[src/rtl/pipe_fd_skid.sv]
// Fetch/decode pipeline register with a valid/ready handshake and a 2-entry skid buffer.
// READY_F is registered. FLUSH and CLR kill held instructions. STALL_CNT is a saturating counter of decode stalls.
`timescale 1ns/1ps
module pipe_fd_skid #(
    parameter int               WIDTH = 32,
    parameter logic [WIDTH-1:0] NOP   = '0,
    parameter int               CNT_W = 16
) (
    input  logic             CLK,
    input  logic             CLR,
    input  logic             FLUSH,
    input  logic             VALID_F,
    output logic             READY_F,
    input  logic [WIDTH-1:0] INSTR_F,
    input  logic [WIDTH-1:0] PCPLUS4_F,
    output logic             VALID_D,
    input  logic             READY_D,
    output logic [WIDTH-1:0] INSTR_D,
    output logic [WIDTH-1:0] PCPLUS4_D,
    output logic [CNT_W-1:0] STALL_CNT
);
    typedef enum logic [1:0] {EMPTY, ONE, FULL} state_t;

    state_t           r_state;
    logic             r_valid_d;
    logic             r_ready_f;
    logic [WIDTH-1:0] r_main_instr, r_main_pc;
    logic [WIDTH-1:0] r_skid_instr, r_skid_pc;
    logic [CNT_W-1:0] r_cnt;

    logic w_acc, w_rel;
    assign w_acc = VALID_F & r_ready_f;
    assign w_rel = r_valid_d & READY_D;

    // The main register is reloaded with the bubble on every entry to EMPTY, so the outputs come straight from flops.
    always_ff @(posedge CLK) begin
        if (CLR) begin
            r_state      <= EMPTY;
            r_valid_d    <= 1'b0;
            r_ready_f    <= 1'b1;
            r_main_instr <= NOP;
            r_main_pc    <= '0;
            r_skid_instr <= '0;
            r_skid_pc    <= '0;
            r_cnt        <= '0;
        end else begin
            if (r_valid_d && !READY_D && r_cnt != {CNT_W{1'b1}})
                r_cnt <= r_cnt + {{(CNT_W-1){1'b0}}, 1'b1};
            if (FLUSH) begin
                r_state      <= EMPTY;
                r_valid_d    <= 1'b0;
                r_ready_f    <= 1'b1;
                r_main_instr <= NOP;
                r_main_pc    <= '0;
            end else begin
                case (r_state)
                    EMPTY: if (w_acc) begin
                        r_state      <= ONE;
                        r_valid_d    <= 1'b1;
                        r_main_instr <= INSTR_F;
                        r_main_pc    <= PCPLUS4_F;
                    end
                    ONE: begin
                        if (w_acc && w_rel) begin
                            r_main_instr <= INSTR_F;
                            r_main_pc    <= PCPLUS4_F;
                        end else if (w_acc) begin
                            r_state      <= FULL;
                            r_ready_f    <= 1'b0;
                            r_skid_instr <= INSTR_F;
                            r_skid_pc    <= PCPLUS4_F;
                        end else if (w_rel) begin
                            r_state      <= EMPTY;
                            r_valid_d    <= 1'b0;
                            r_main_instr <= NOP;
                            r_main_pc    <= '0;
                        end
                    end
                    FULL: if (w_rel) begin
                        r_state      <= ONE;
                        r_ready_f    <= 1'b1;
                        r_main_instr <= r_skid_instr;
                        r_main_pc    <= r_skid_pc;
                    end
                    default: begin
                        r_state   <= EMPTY;
                        r_valid_d <= 1'b0;
                        r_ready_f <= 1'b1;
                    end
                endcase
            end
        end
    end

    assign READY_F   = r_ready_f;
    assign VALID_D   = r_valid_d;
    assign INSTR_D   = r_main_instr;
    assign PCPLUS4_D = r_main_pc;
    assign STALL_CNT = r_cnt;
endmodule

[config.mk]
export PLATFORM = ihp-sg13g2
export DESIGN_NAME = pipe_fd_skid
export DESIGN_NICKNAME = d
export VERILOG_FILES = /design/src/rtl/pipe_fd_skid.sv
export SDC_FILE = /design/constraint.sdc
export NUM_CORES = 1
export LEC_CHECK = 0
export BUFFER_PORTS_ARGS = -buffer_cell sg13g2_buf_4
export CAP_MARGIN = 40
export CORE_MARGIN = 20
export CORE_UTILIZATION = 39
export DETAILED_ROUTE_END_ITERATION = 8
export GPL_ROUTABILITY_DRIVEN = 0
export SLEW_MARGIN = 5
export SYNTH_ARGS = -nofsm -noshare
export SYNTH_HDL_FRONTEND = slang
export SYNTH_SLANG_ARGS = --single-unit
[constraint.sdc]
create_clock -name CLK -period 1.5 [get_ports CLK]
set_input_delay 0 -clock CLK [delete_from_list [all_inputs] [get_ports CLK]]
set_output_delay 0 -clock CLK [all_outputs]
set_load 0.01 [all_outputs]
# ---- Word-level counts from Yosys, hierarchy flattened
# Cells that the tools add are included.
dict set report classes {
  reduce_logical 12
  n_eq_ne 12
  add_sub_neg 1
  mux 25
  n_bitwise 6
}
# operator n
set ops {}
lappend ops {{2-to-1 mux 32 bit} 8}
lappend ops {{case mux 32 bit (3 select lines)} 2}
lappend ops {{adder 16 x 1 -> 16 bit, second input constant} 1}
lappend ops {{inequality test 16 bit, second input constant} 1}
lappend ops {{inequality test 2 bit, second input constant} 6}
lappend ops {{AND reduction 4 bit} 3}
lappend ops {{2-to-1 mux 2 bit} 5}
lappend ops {{AND reduction 5 bit} 2}
lappend ops {{inequality test 3 bit, second input constant} 3}
lappend ops {{2-to-1 mux 1 bit} 7}
lappend ops {{case mux 1 bit (3 select lines)} 2}
lappend ops {{case mux 2 bit (3 select lines)} 1}
lappend ops {{NOT 1 bit} 4}
lappend ops {{logical AND 1 bit} 3}
lappend ops {{nonzero test 3 bit} 1}
lappend ops {{AND 1 bit} 2}
lappend ops {{equality test 2 x 1 -> 1 bit, second input constant} 1}
lappend ops {{equality test 2 bit, second input constant} 1}
lappend ops {{zero test 2 bit} 1}
lappend ops {{OR reduction 2 bit} 1}
lappend ops {{zero test 1 bit} 1}
dict set report totals {
  regBits 148
  output_inout_bits 82
  elab_cells 64
}

# ---- Logic depth before layout (Yosys ltp)
# Gate-level depths: netlist (run 1).
dict set report logic_depth {
  depth_word 5
  depth_mapped 9
}

# ---- Least setup slack after synthesis (run 1)
# Ideal clock, no wire load.
dict set report synth_timing {
  path_type {register to register}
  from {register r_cnt[2] (netlist: STALL_CNT[2])}
  to {register r_cnt[9] (netlist: STALL_CNT[9])}
  path_slack_ns 0.305
  required_ns 1.378
  n_path_buf 0
  arrival_time_ns 1.073
  period_less_slack_ns 1.195
  setup_ns 0.122
  path_stages_with_launch 5
  cell_sequence {dfrbpq_1 nand4_1 nor4_2 and3_1 mux2_1}
}
dict set report synth_via {
  elab_chain_cells 2
  word_cells_on_any_way 3
  cone_classes {add/sub: 1; eq/ne: 1; reduce/logical: 1}
}
# item line
set synth_lines {}
lappend synth_lines {{start, declared} 29} ;# logic [CNT_W-1:0] r_cnt;
lappend synth_lines {{start signal, assigned} 48} ;# r_cnt <= r_cnt + {{(CNT_W-1){1'b0}}, 1'b1};
lappend synth_lines {{branches (longest 2 deep; another with adder 16 x 1 -> 16 bit)} --}
# Several ways; the timed one is not identified.
# A chain may end at the register's enable or synchronous reset.

# ---- Final worst setup path (run 1)
dict set report layout_timing {
  from {register r_state[0]}
  to {register r_main_instr[18] (netlist: INSTR_D[18])}
}
dict set report layout_via {
  elab_chain_cells 3
  word_cells_on_any_way 10
  cone_classes {eq/ne: 6; mux: 1; reduce/logical: 3}
}
# item line
set layout_lines {}
lappend layout_lines {{start, declared} 24} ;# state_t r_state;
lappend layout_lines {{start signal, assigned} 38} ;# r_state <= EMPTY;
lappend layout_lines {{start signal, assigned} 50} ;# r_state <= EMPTY;
lappend layout_lines {{start signal, assigned} 58} ;# r_state <= ONE;
lappend layout_lines {{equality test 2 x 1 -> 1 bit, or another cell as far along} 56} ;# case (r_state)
lappend layout_lines {{inequality test 3 bit (no source line), or another cell as far along} --}
lappend layout_lines {{AND reduction 5 bit (no source line)} --}
lappend layout_lines {{end signal, assigned} 82} ;# r_main_instr <= r_skid_instr;
lappend layout_lines {{end, declared} 27} ;# logic [WIDTH-1:0] r_main_instr, r_main_pc;
# Several ways; a longest one is shown, not always the timed one.

==> results of run 1 <==
==> cell usage in the layout, fill, tap and decap left out, drive strengths merged <==
master       count
or2              4
nor2            80
nand2          135
nand2b           3
or3              1
nor2b            8
inv             20
nand3            5
nand3b           5
nand4            5
buf            315
nor4             4
and2             5
mux2             6
dfrbpq         148
and4             2
o21ai            6
a22oi           65
a21oi           74
nor3             8
a221oi          65
a21o             3
tiehi          148
dlygate4sd3     69
or4              1
and3             2
==> sequential cells by signal, indices dropped and copies added, names as in the netlist <==
signal / flops
READY_F: 1
VALID_D: 1
r_skid_pc: 32
STALL_CNT: 16
r_skid_instr: 32
r_state: 2
PCPLUS4_D: 32
INSTR_D: 32
==> final cells by class <==
| type | count | area (sq um) | share of cell area (%) |
|---|---|---|---|
| flip-flops and latches | 148 | 7250 | 38.5 |
| multi-input cells | 487 | 4670 | 24.8 |
| repair buffers | 335 | 4240 | 22.5 |
| clock buffers | 49 | 1500 | 7.98 |
| tie cells | 148 | 1070 | 5.70 |
| clock inverters | 12 | 65.3 | 0.347 |
| inverters | 8 | 43.5 | 0.231 |
==> report_power, final <==
group	switching, W	total (W)	internal, W
registers	0.0000420	0.00552	0.00548
clock network	0.00137	0.00456	0.00318
logic	0.000350	0.000721	0.000371
==> stage by stage <==
stage               hold WS [ns]  cells  area, sq um
finish                   -0.0101   1187        18800
global route             0.00667   1187        18800
CTS                      0.00692   1187        18800
detailed placement         0.170   1057        16100
global placement           0.172   1057        16100
floorplan                  0.106    865        13600
==> layer usage <==
metal | GRT usage, % | part of all wire (%) | vias up
Metal3 | 12.7 | 44 | 105
Metal4 | 0.0184 | 2.0 | 4
Metal2 | 20.3 | 54 | 2898
Metal5 | 0 | 0.024 | -
Metal1 | - | - | 3487
==> cell families (layout without fill, tap and decap cells) <==
group                  after synthesis  after routing  synth area share (%)
AND/OR/NAND/NOR                    268            268                  17.0
AO/OA/AOI/OAI                      213            213                  19.2
flip-flops                         148            148                  57.8
buffers and inverters               82            404                  5.05
multiplexers                         6              6                 0.868
other                                1            148                0.0579
==> worst max-delay path: cells and delay by family (launching register included) <==
family	cells	cell delay (ns)
flops	1	0.24
buf+inv	4	0.55
simple gates	1	0.09
compound gates	2	0.32
==> what timing repair did <==
item	in CTS	in global routing
resized for setup	0	1
hold endpoints to repair	140	0
setup endpoints to repair	0	17
hold buffers	69	0
==> path summary, 6_finish.rpt <==
kind	startpoint	to	slack [ns]	cells past startpoint
max reg2reg	r_state[0]$_SDFFE_PP0P_	INSTR_D[18]$_SDFFE_PP0P_	0.14	7
max	r_state[0]$_SDFFE_PP0P_	INSTR_D[18]$_SDFFE_PP0P_	0.14	7
min	FLUSH	r_skid_instr[19]$_SDFFE_PP0P_	-0.01	5
min reg2reg	r_skid_pc[2]$_SDFFE_PP0P_	r_skid_pc[2]$_SDFFE_PP0P_	0.29	2
==> metrics.md, run 1 <==
| Metric | Value |
|---|---|
| Outcome | finished with violations |
| Failing checks | negative hold slack, max-fanout violations |
| Max-fanout violation count | 1 |
| Critical-path top delay cell | dfrbpq_1 |
| Num tapcells | 0 |
| Top cell by count, worst path | buf_1 |
| Setup tns final | 0 ns |
| Total power | between 0.01 and 0.015 W |
| Peak Freq | 734 MHz |
| Slew @ Worst Pin | 0.357 ns |
| Postcts setup bufs | 0 |
| Vias in the first global route | 6820 |
| Critical Path AT | 1.58 ns |
| Antenna cells | 0 |
| HPWL after DPL | 22.3 mm |
| Period Utilization, post-route | 90.9% |
| Fin Hold WS | -0.0101 ns |
| Max-slew violation count | 0 |
| Min cycle time layout | 1.36 ns |
| Die Area | 48100 sq um |
| Relative slew slack | 85.8% |
| Final ANT Viol Nets | 0 |
| Pwr Density | roughly 570 nW/um^2 |
| Seq/Total Area, Yosys | 57.8% |
| Fill count | 1580 |
| Clk_skew | 0.0100 ns |
| Prevailing post-synth register cell | dfrbpq_1 |
| Post-Route WL | 28.9 mm |
| Initial antenna violation count | 0 |
| Hold Crit Class | in -> reg |
| Top cells by area, synth | dfrbpq_1 58%, nand2_1 7.8%, a221oi_1 7.5%, a22oi_1 5.6%, a21oi_1 5.4% |
| Leakage power total | 918 nW |
| Die Ht | 219 um |
| Setup Crit Path Kind | reg -> reg |
| Die X | 219 um |
| Clock sink count | between 100 and 150 |
| Metal2 WL | 15.7 mm |
| Detailed-route via count | around 6500 |
| Final core utilization | 60.5% |
| I/O pins | 151 |
| Unrepaired setup endpoints after global routing | false |
| Total length of routed Metal4 wires | 574 um |
| Worst setup margin | roughly 0.14 ns |
| Gr ovfl total | 0 |
| WL/cell | 24.4 um |
| Clock Latency Late Sink | between 0.3 and 0.4 ns |
| TritonCTS clock tree | built |
| DR pass1 iterations | 4 |
| Htree depth | 5 |
| Core ar. | 31100 sq um |
| Nets | 1246 |
| Netlist cell types | 29 |
| Endpoint type of the worst setup path | flop |
| Worst path max stage delay | 0.24 ns |
| Clk buf depth | 3 |
| Metal3 wire length | 12.7 mm |
| Iteration-0 DRC Markers | 287 |
| Largest net degree at the start of global routing | 17 |
| Post-Place Setup Slack | 0.125 ns |
| DRC | 0 |
| Reg clk slew, reported paths | 0.02 ns |
| First-pass GRT wire length | 45.2 mm |
| Cell Rows | 46 |
| Setup-failing EPs final | 0 |
| Mapped Area | around 13000 sq um |
| Initial Util | 40.3% |
| WP data required | between 1.5 and 2 ns |
| Mean Syn Cell Area | ~17 sq um |
| Synth top area share | 57.8% |
| Crit path launch type | flop |
| Crit Path Max Fanout | 7 |
| Share of cells above drive strength 1 | 19.0% |
| Via density | 5.47 |
| CTS buffer count | 49 |
| Fin. Hold Viols | 1 |
| YS warnings | 1 |
| Count of input and output buffers | 150 |
| Yosys reg bits | 148 |
| Maxcap violations | 0 |
| Total track usage | 8.05% |
| Max VDD drop | about 9 mV |
| CTS root buffer | buf_8 |
| Most frequent cell after synthesis | dfrbpq_1 |
| Synth area leader | dfrbpq_1 |
| Area grow syn2layout | 50.2% |
| Critical Path, Cell by Cell | buf_1 > nand3_1 > a21o_1 > buf_2 > buf_1 > buf_1 > a221oi_1 |
| Most frequent cells after synthesis | 148 x dfrbpq_1, 135 x nand2_1, 80 x nor2_1 |
| Synth Instances | 718 |
Power figures use the tool's default switching activity.
==> run 2, diff against run 1 <==
--- a/config.mk
+++ b/config.mk
@@ -11,2 +11,3 @@
 export CORE_UTILIZATION = 39
+export CTS_BUF_LIST = sg13g2_buf_8 sg13g2_buf_16
 export DETAILED_ROUTE_END_ITERATION = 8
==> constraint.sdc (replaced) <==
create_clock -name CLK -period 1.5 [get_ports CLK]
set_input_delay 0.15 -clock CLK [delete_from_list [all_inputs] [get_ports CLK]]
set_output_delay 0.15 -clock CLK [all_outputs]
set_load 0.01 [all_outputs]
==> run 2 against run 1 <==
Compared with the run above: the run ends with max-fanout violations unresolved; cell count is 0.34% lower; critical path depth is 1 lower; flip-flop and latch count is the same; global-route usage rose by 0.21 points; combinational power is 1% lower; worst setup slack worse by 0.038 ns; maximum frequency is 2.7% lower; sequential share of layout area rose by 0.25 points; sequential power about the same; register-to-register slack lost 0.04 ns; largest cell class unchanged.
==> metrics.md, run 2 (synthesized netlist as in run 1, its figures left out) <==
| Metric | Value |
|---|---|
| Outcome | finished with violations |
| Failing checks | max-fanout violations |
| Max-slew violation count | 0 |
| Endpoint type of the worst setup path | flop |
| Period Utilization, post-route | 93.4% |
| Clk_skew | 0.00633 ns |
| Setup Crit Path Kind | reg -> reg |
| Crit path launch type | flop |
| Maxcap violations | 0 |
| Hold Crit Class | in -> reg |
| Clock sink count | roughly 150 |
| Total track usage | 8.25% |
| Setup-failing EPs final | 0 |
| Most common cell after layout, fill and taps aside | buf_4 |
| Most frequent cells in the layout | 150 x buf_4, 148 x dfrbpq_1, 148 x tiehi |
| First-pass GRT wire length | 46.1 mm |
| I/O pins | 151 |
| Max VDD drop | around 11 mV |
| Core ar. | 31100 sq um |
| DR pass1 iterations | 4 |
| Unrepaired setup endpoints after global routing | false |
| Postcts setup bufs | 0 |
| Gr ovfl total | 0 |
| Initial antenna violation count | 0 |
| Fin. Hold Viols | 0 |
| Htree depth | 5 |
| Reg clk slew, reported paths | 0.03 ns |
| Hold Startpoint | CLR |
| Worst reg2reg path depth | 6 |
| WL/cell | 24.7 um |
| Worst flop-to-flop path startpoint | VALID_D$_SDFFE_PP0P_ |
| Largest net degree at the start of global routing | 17 |
| Critical R2R Capture | INSTR_D[19]$_SDFFE_PP0P_ |
| Post-Place Setup Slack | 0.108 ns |
| Nets | 1242 |
| Die Ht | 219 um |
| Relative slew slack | a little under nine tenths |
| Hold depth | 4 |
| Final core utilization | 60.1% |
| Share of cells above drive strength 1 | 18.3% |
| Min cycle time layout | 1.40 ns |
| CTS root buffer | buf_8 |
| R2R setup slack | 0.1 ns |
| Critical Path AT | 1.61 ns |
| CTS buffer count | 49 |
| Final ANT Viol Nets | 0 |
| Iteration-0 DRC Markers | 335 |
| Leakage power total | 918 nW |
| Clk buf depth | 3 |
| Setup tns final | 0 ns |
| HPWL after DPL | approximately 22 mm |
| Fill count | 1613 |
| Num tapcells | 0 |
| Count of input and output buffers | 150 |
| Max-fanout violation count | 1 |
| Fin Hold WS | between 0.04 and 0.05 ns |
| Cell Rows | 46 |
| Die X | roughly 220 um |
| Via density | about 5.4 |
| Antenna cells | 0 |
| Post-Route WL | around 29 mm |
| Vias in the first global route | slightly above 7000 |
| Peak Freq | 714 MHz |
| WP data required | between 1.5 and 2 ns |
| Min-Delay Endpoint | STALL_CNT[8]$_SDFFE_PP0P_ |
| DRC | 0 |
| TritonCTS clock tree | built |
| Slew @ Worst Pin | 0.357 ns |
| Crit Path Max Fanout | 8 |
| Clock Latency Late Sink | approximately 0.37 ns |
| Initial Util | 40.3% |
| Pwr Density | 577 nW/um^2 |
| Detailed-route via count | approximately 6400 |
| Worst setup margin | 0.0990 ns |
| Die Area | slightly below 50000 sq um |
| Area grow syn2layout | 49.2% |
## run 2: changes by cell type in the layout (fill, tap and decap cells not counted), sizes merged
cell,change
dlygate4sd3,-5
buf,+1
## run 2: worst max-delay path: stages (launching register included)
cell and delay [ns]:
dfrbpq_1 0.25, nand4_1 0.17, a21oi_1 0.14, buf_2 0.17
buf_1 0.21, a22oi_1 0.11, a221oi_1 0.19
## run 2: final cells by class
type                            instances  area (sq um)  share of cell area, %
Sequential cell                       148          7250                   38.7
Timing Repair Buffer                  331          4110                   22.0
Inverter                                8          43.5                  0.233
Multi-Input combinational cell        487          4670                   25.0
Clock buffer                           49          1500                   8.04
Clock inverter                         12          65.3                  0.349
Tie cell                              148          1070                   5.74
## run 2: routing by layer
| metal | track usage (%) | wire length (um) |
|---|---|---|
| Metal5 | 0 | 0 |
| Metal4 | 0 | 558 |
| Metal3 | 13.1 | 12800 |
| Metal2 | 20.7 | 15800 |
## run 2: worst max path at each step
stage,cells after the start,end,slack (ns),startpoint
4_1_cts,7,r_skid_instr[8]$_SDFFE_PP0P_,0.10,READY_F$_SDFFE_PP1P_
2_1_floorplan,4,STALL_CNT[9]$_SDFFE_PP0P_,0.30,STALL_CNT[2]$_SDFFE_PP0P_
5_1_grt,6,INSTR_D[19]$_SDFFE_PP0P_,0.02,READY_F$_SDFFE_PP1P_
6_report,6,INSTR_D[19]$_SDFFE_PP0P_,0.1,VALID_D$_SDFFE_PP0P_
3_5_place_dp,7,r_skid_instr[8]$_SDFFE_PP0P_,0.11,READY_F$_SDFFE_PP1P_
3_3_place_gp,6,INSTR_D[19]$_SDFFE_PP0P_,0.17,VALID_D$_SDFFE_PP0P_
## run 2: timing repair
item / CTS / global route
endpoints found under the hold margin: 81 / 0
gates resized for setup: 0 / 2
endpoints found under the setup margin: 0 / 29
hold buffers: 64 / 0
## run 2: where the power goes
group	switching [W]	total (W)	internal, W
clock network	0.00138	0.00456	0.00318
registers	0.0000411	0.00552	0.00548
logic	0.000353	0.000712	0.000359
## run 2: metrics by stage
step | total power (W) | instance area, sq um | std cells
final | 0.0108 | 18700 | 1183
after global routing | 0.0112 | 18700 | 1183
after CTS | 0.0108 | 18700 | 1183
after detailed placement | 0.00616 | 16100 | 1058
after global placement | 0.00616 | 16100 | 1058
after floorplan | 0.00582 | 13600 | 865
==> run 3, diff against run 2 <==
Settings changed: ABC_CLOCK_PERIOD_IN_PS set to 1500, CORE_MARGIN 20 to not set.
==> run 3 against run 2 <==
Compared with the run above: the run still ends with max-fanout violations unresolved; clock power is essentially flat; clock-buffer cell count is the same; total power is essentially flat; cell count is the same; register-to-register slack is essentially flat; non-clock buffer count is the same; sequential share of layout area is essentially flat; critical path depth grew 1; sequential power is essentially flat; via count grew 2.0%; design area is essentially flat; critical path type unchanged; largest cell class unchanged.
==> metrics.md, run 3 (synthesized netlist as in run 1, its figures left out) <==
| Metric | Value |
|---|---|
| Num tapcells | 0 |
| Design Area, Final | 18700 sq um |
| Cell Rows | 47 |
| Critical Path, Cell by Cell | nand4_1 > a21oi_1 > buf_4 > buf_2 > buf_1 > a22oi_1 > a221oi_1 |
| TritonCTS clock tree | built |
| Core ar. | 31800 sq um |
| Max-slew violation count | 0 |
| Setup Crit Path Kind | reg -> reg |
| Fin cells | 1183 |
| Worst setup margin | 0.107 ns |
| Clock sink count | 148 |
| Htree depth | 5 |
| Worst path max stage delay | 0.24 ns |
| Psw | 0.00178 W |
| Clock power frac | 42.3% |
| Int Power | 0.00903 W |
| Clk_skew | 0.0198 ns |
| Most common cell after layout, fill and taps aside | buf_4 |
| Reg clk slew, reported paths | 0.03 ns |
| Hold depth | 4 |
| Clk buf depth | 3 |
| HPWL after DPL | 22.1 mm |
| Area grow syn2layout | 49.2% |
| Combined buffer and inverter count along the critical path | 3 |
| Pwr Density | 577 nW/um^2 |
| Crit path launch type | flop |
| Max VDD drop | 24.3 mV |
| Count of input and output buffers | 150 |
| Fin Hold WS | between 0.04 and 0.05 ns |
| Period Utilization, post-route | 92.9% |
| Die Area | between 40000 and 50000 sq um |
| Crit. path cell count | 7 |
| Critical Path AT | 1.63 ns |
| Cell family with most CP delay | compound AO/OA/AOI/OAI gates |
| Largest net degree at the start of global routing | 17 |
| Setup-failing EPs final | 0 |
| Slew @ Worst Pin | 0.369 ns |
| Combinational Power Share | 6.6% |
| Post-Place Setup Slack | 0.0390 ns |
| DRC | 0 |
| Relative slew slack | 85.3% |
| Leakage power total | around 950 nW |
| Critical-path top delay cell | dfrbpq_1 |
| I/O pins | 151 |
| Maxcap violations | 0 |
| Post-Route WL | 29.1 mm |
| Initial antenna violation count | 0 |
| Total length of routed Metal4 wires | 561 um |
| Unrepaired setup endpoints after global routing | true |
| Share of cells above drive strength 1 | 18.5% |
| Iteration-0 DRC Markers | 384 |
| Gr ovfl total | 0 |
| Endpoint type of the worst setup path | flop |
| Failing checks | max-fanout violations |
| Placed insts | 1058 |
| Die Ht | around 210 um |
| Placed cell areas | around 16000 sq um |
| Peak Freq | 718 MHz |
| Detailed-route via count | 6574 |
| CTS root buffer | buf_8 |
| Max-fanout violation count | 1 |
| Worst reg2reg path depth | 7 |
| Sw Share | between 15 and 20% |
| Die X | 214 um |
| Clock Latency Late Sink | ~0.38 ns |
| Hold Crit Class | in -> reg |
| Final core utilization | 58.9% |
| Crit Path Max Fanout | 7 |
| Most frequent cells in the layout | 152 x buf_4, 148 x dfrbpq_1, 148 x tiehi |
| Outcome | finished with violations |
| Initial Util | about two fifths |
| Metal2 WL | between 15 and 20 mm |
| CTS buffer count | 49 |
| Via density | ~5.6 |
| WL/cell | ~25 um |
| Metal3 wire length | 12.8 mm |
| Total track usage | 8.50% |
| Antenna cells | 0 |
| Vias in the first global route | approximately 6900 |
| Seq pwr share | 51.1% |
| Fin. Hold Viols | 0 |
| Min cycle time layout | roughly 1.4 ns |
| First-pass GRT wire length | 45.4 mm |
| DR pass1 iterations | 5 |
| Postcts setup bufs | 0 |
| Nets | 1242 |
| WP data required | 1.74 ns |
| Final ANT Viol Nets | 0 |
-- run 3: stage by stage --
step                power (W)  setup TNS [ns]
finish                 0.0108               0
global route           0.0111         -0.0140
CTS                    0.0109               0
detailed placement    0.00617               0
global placement      0.00616               0
floorplan             0.00582               0
-- run 3: worst reg2reg max path, delay by kind of cell (launching register included) --
kind	cells	stage delay [ns]
simple gates	1	0.19
buf+inv	3	0.40
compound gates	3	0.43
flops	1	0.24
-- run 3: path summary, 6_finish.rpt --
check	startpoint	end	slack (ns)
max	VALID_D$_SDFFE_PP0P_	PCPLUS4_D[31]$_SDFFE_PP0P_	0.11
min	CLR	STALL_CNT[8]$_SDFFE_PP0P_	0.05
max reg2reg	VALID_D$_SDFFE_PP0P_	PCPLUS4_D[31]$_SDFFE_PP0P_	0.11
min reg2reg	r_skid_pc[24]$_SDFFE_PP0P_	r_skid_pc[24]$_SDFFE_PP0P_	0.29
-- run 3: metal layers --
layer	global-route usage (%)	part of all wire [%]
Metal3	13.6	44
Metal2	21.1	54
Metal4	0	1.9
Metal5	0	0
-- run 3: area by class of cell --
class	instances	area [sq um]
Clock buffer	49	1500
Clock inverter	12	65.3
Fill cell	1698	13100
Inverter	8	43.5
Multi-Input combinational cell	487	4660
Sequential cell	148	7250
Tie cell	148	1070
Timing Repair Buffer	331	4130
-- run 3: timing repair --
action,CTS,global route
setup endpoints to repair,0,31
hold endpoints to repair,79,0
gates resized for setup,0,5
hold buffers,64,0
-- run 3: power by group through the flow --
stage | combinational [W] | clock [W] | sequential, W
final | 0.000714 | 0.00457 | 0.00552
after global routing | 0.000782 | 0.00482 | 0.00553
after CTS | 0.000712 | 0.00462 | 0.00552
after detailed placement | 0.000602 | 0 | 0.00556
after global placement | 0.000599 | 0 | 0.00556
after floorplan | 0.000257 | 0 | 0.00557
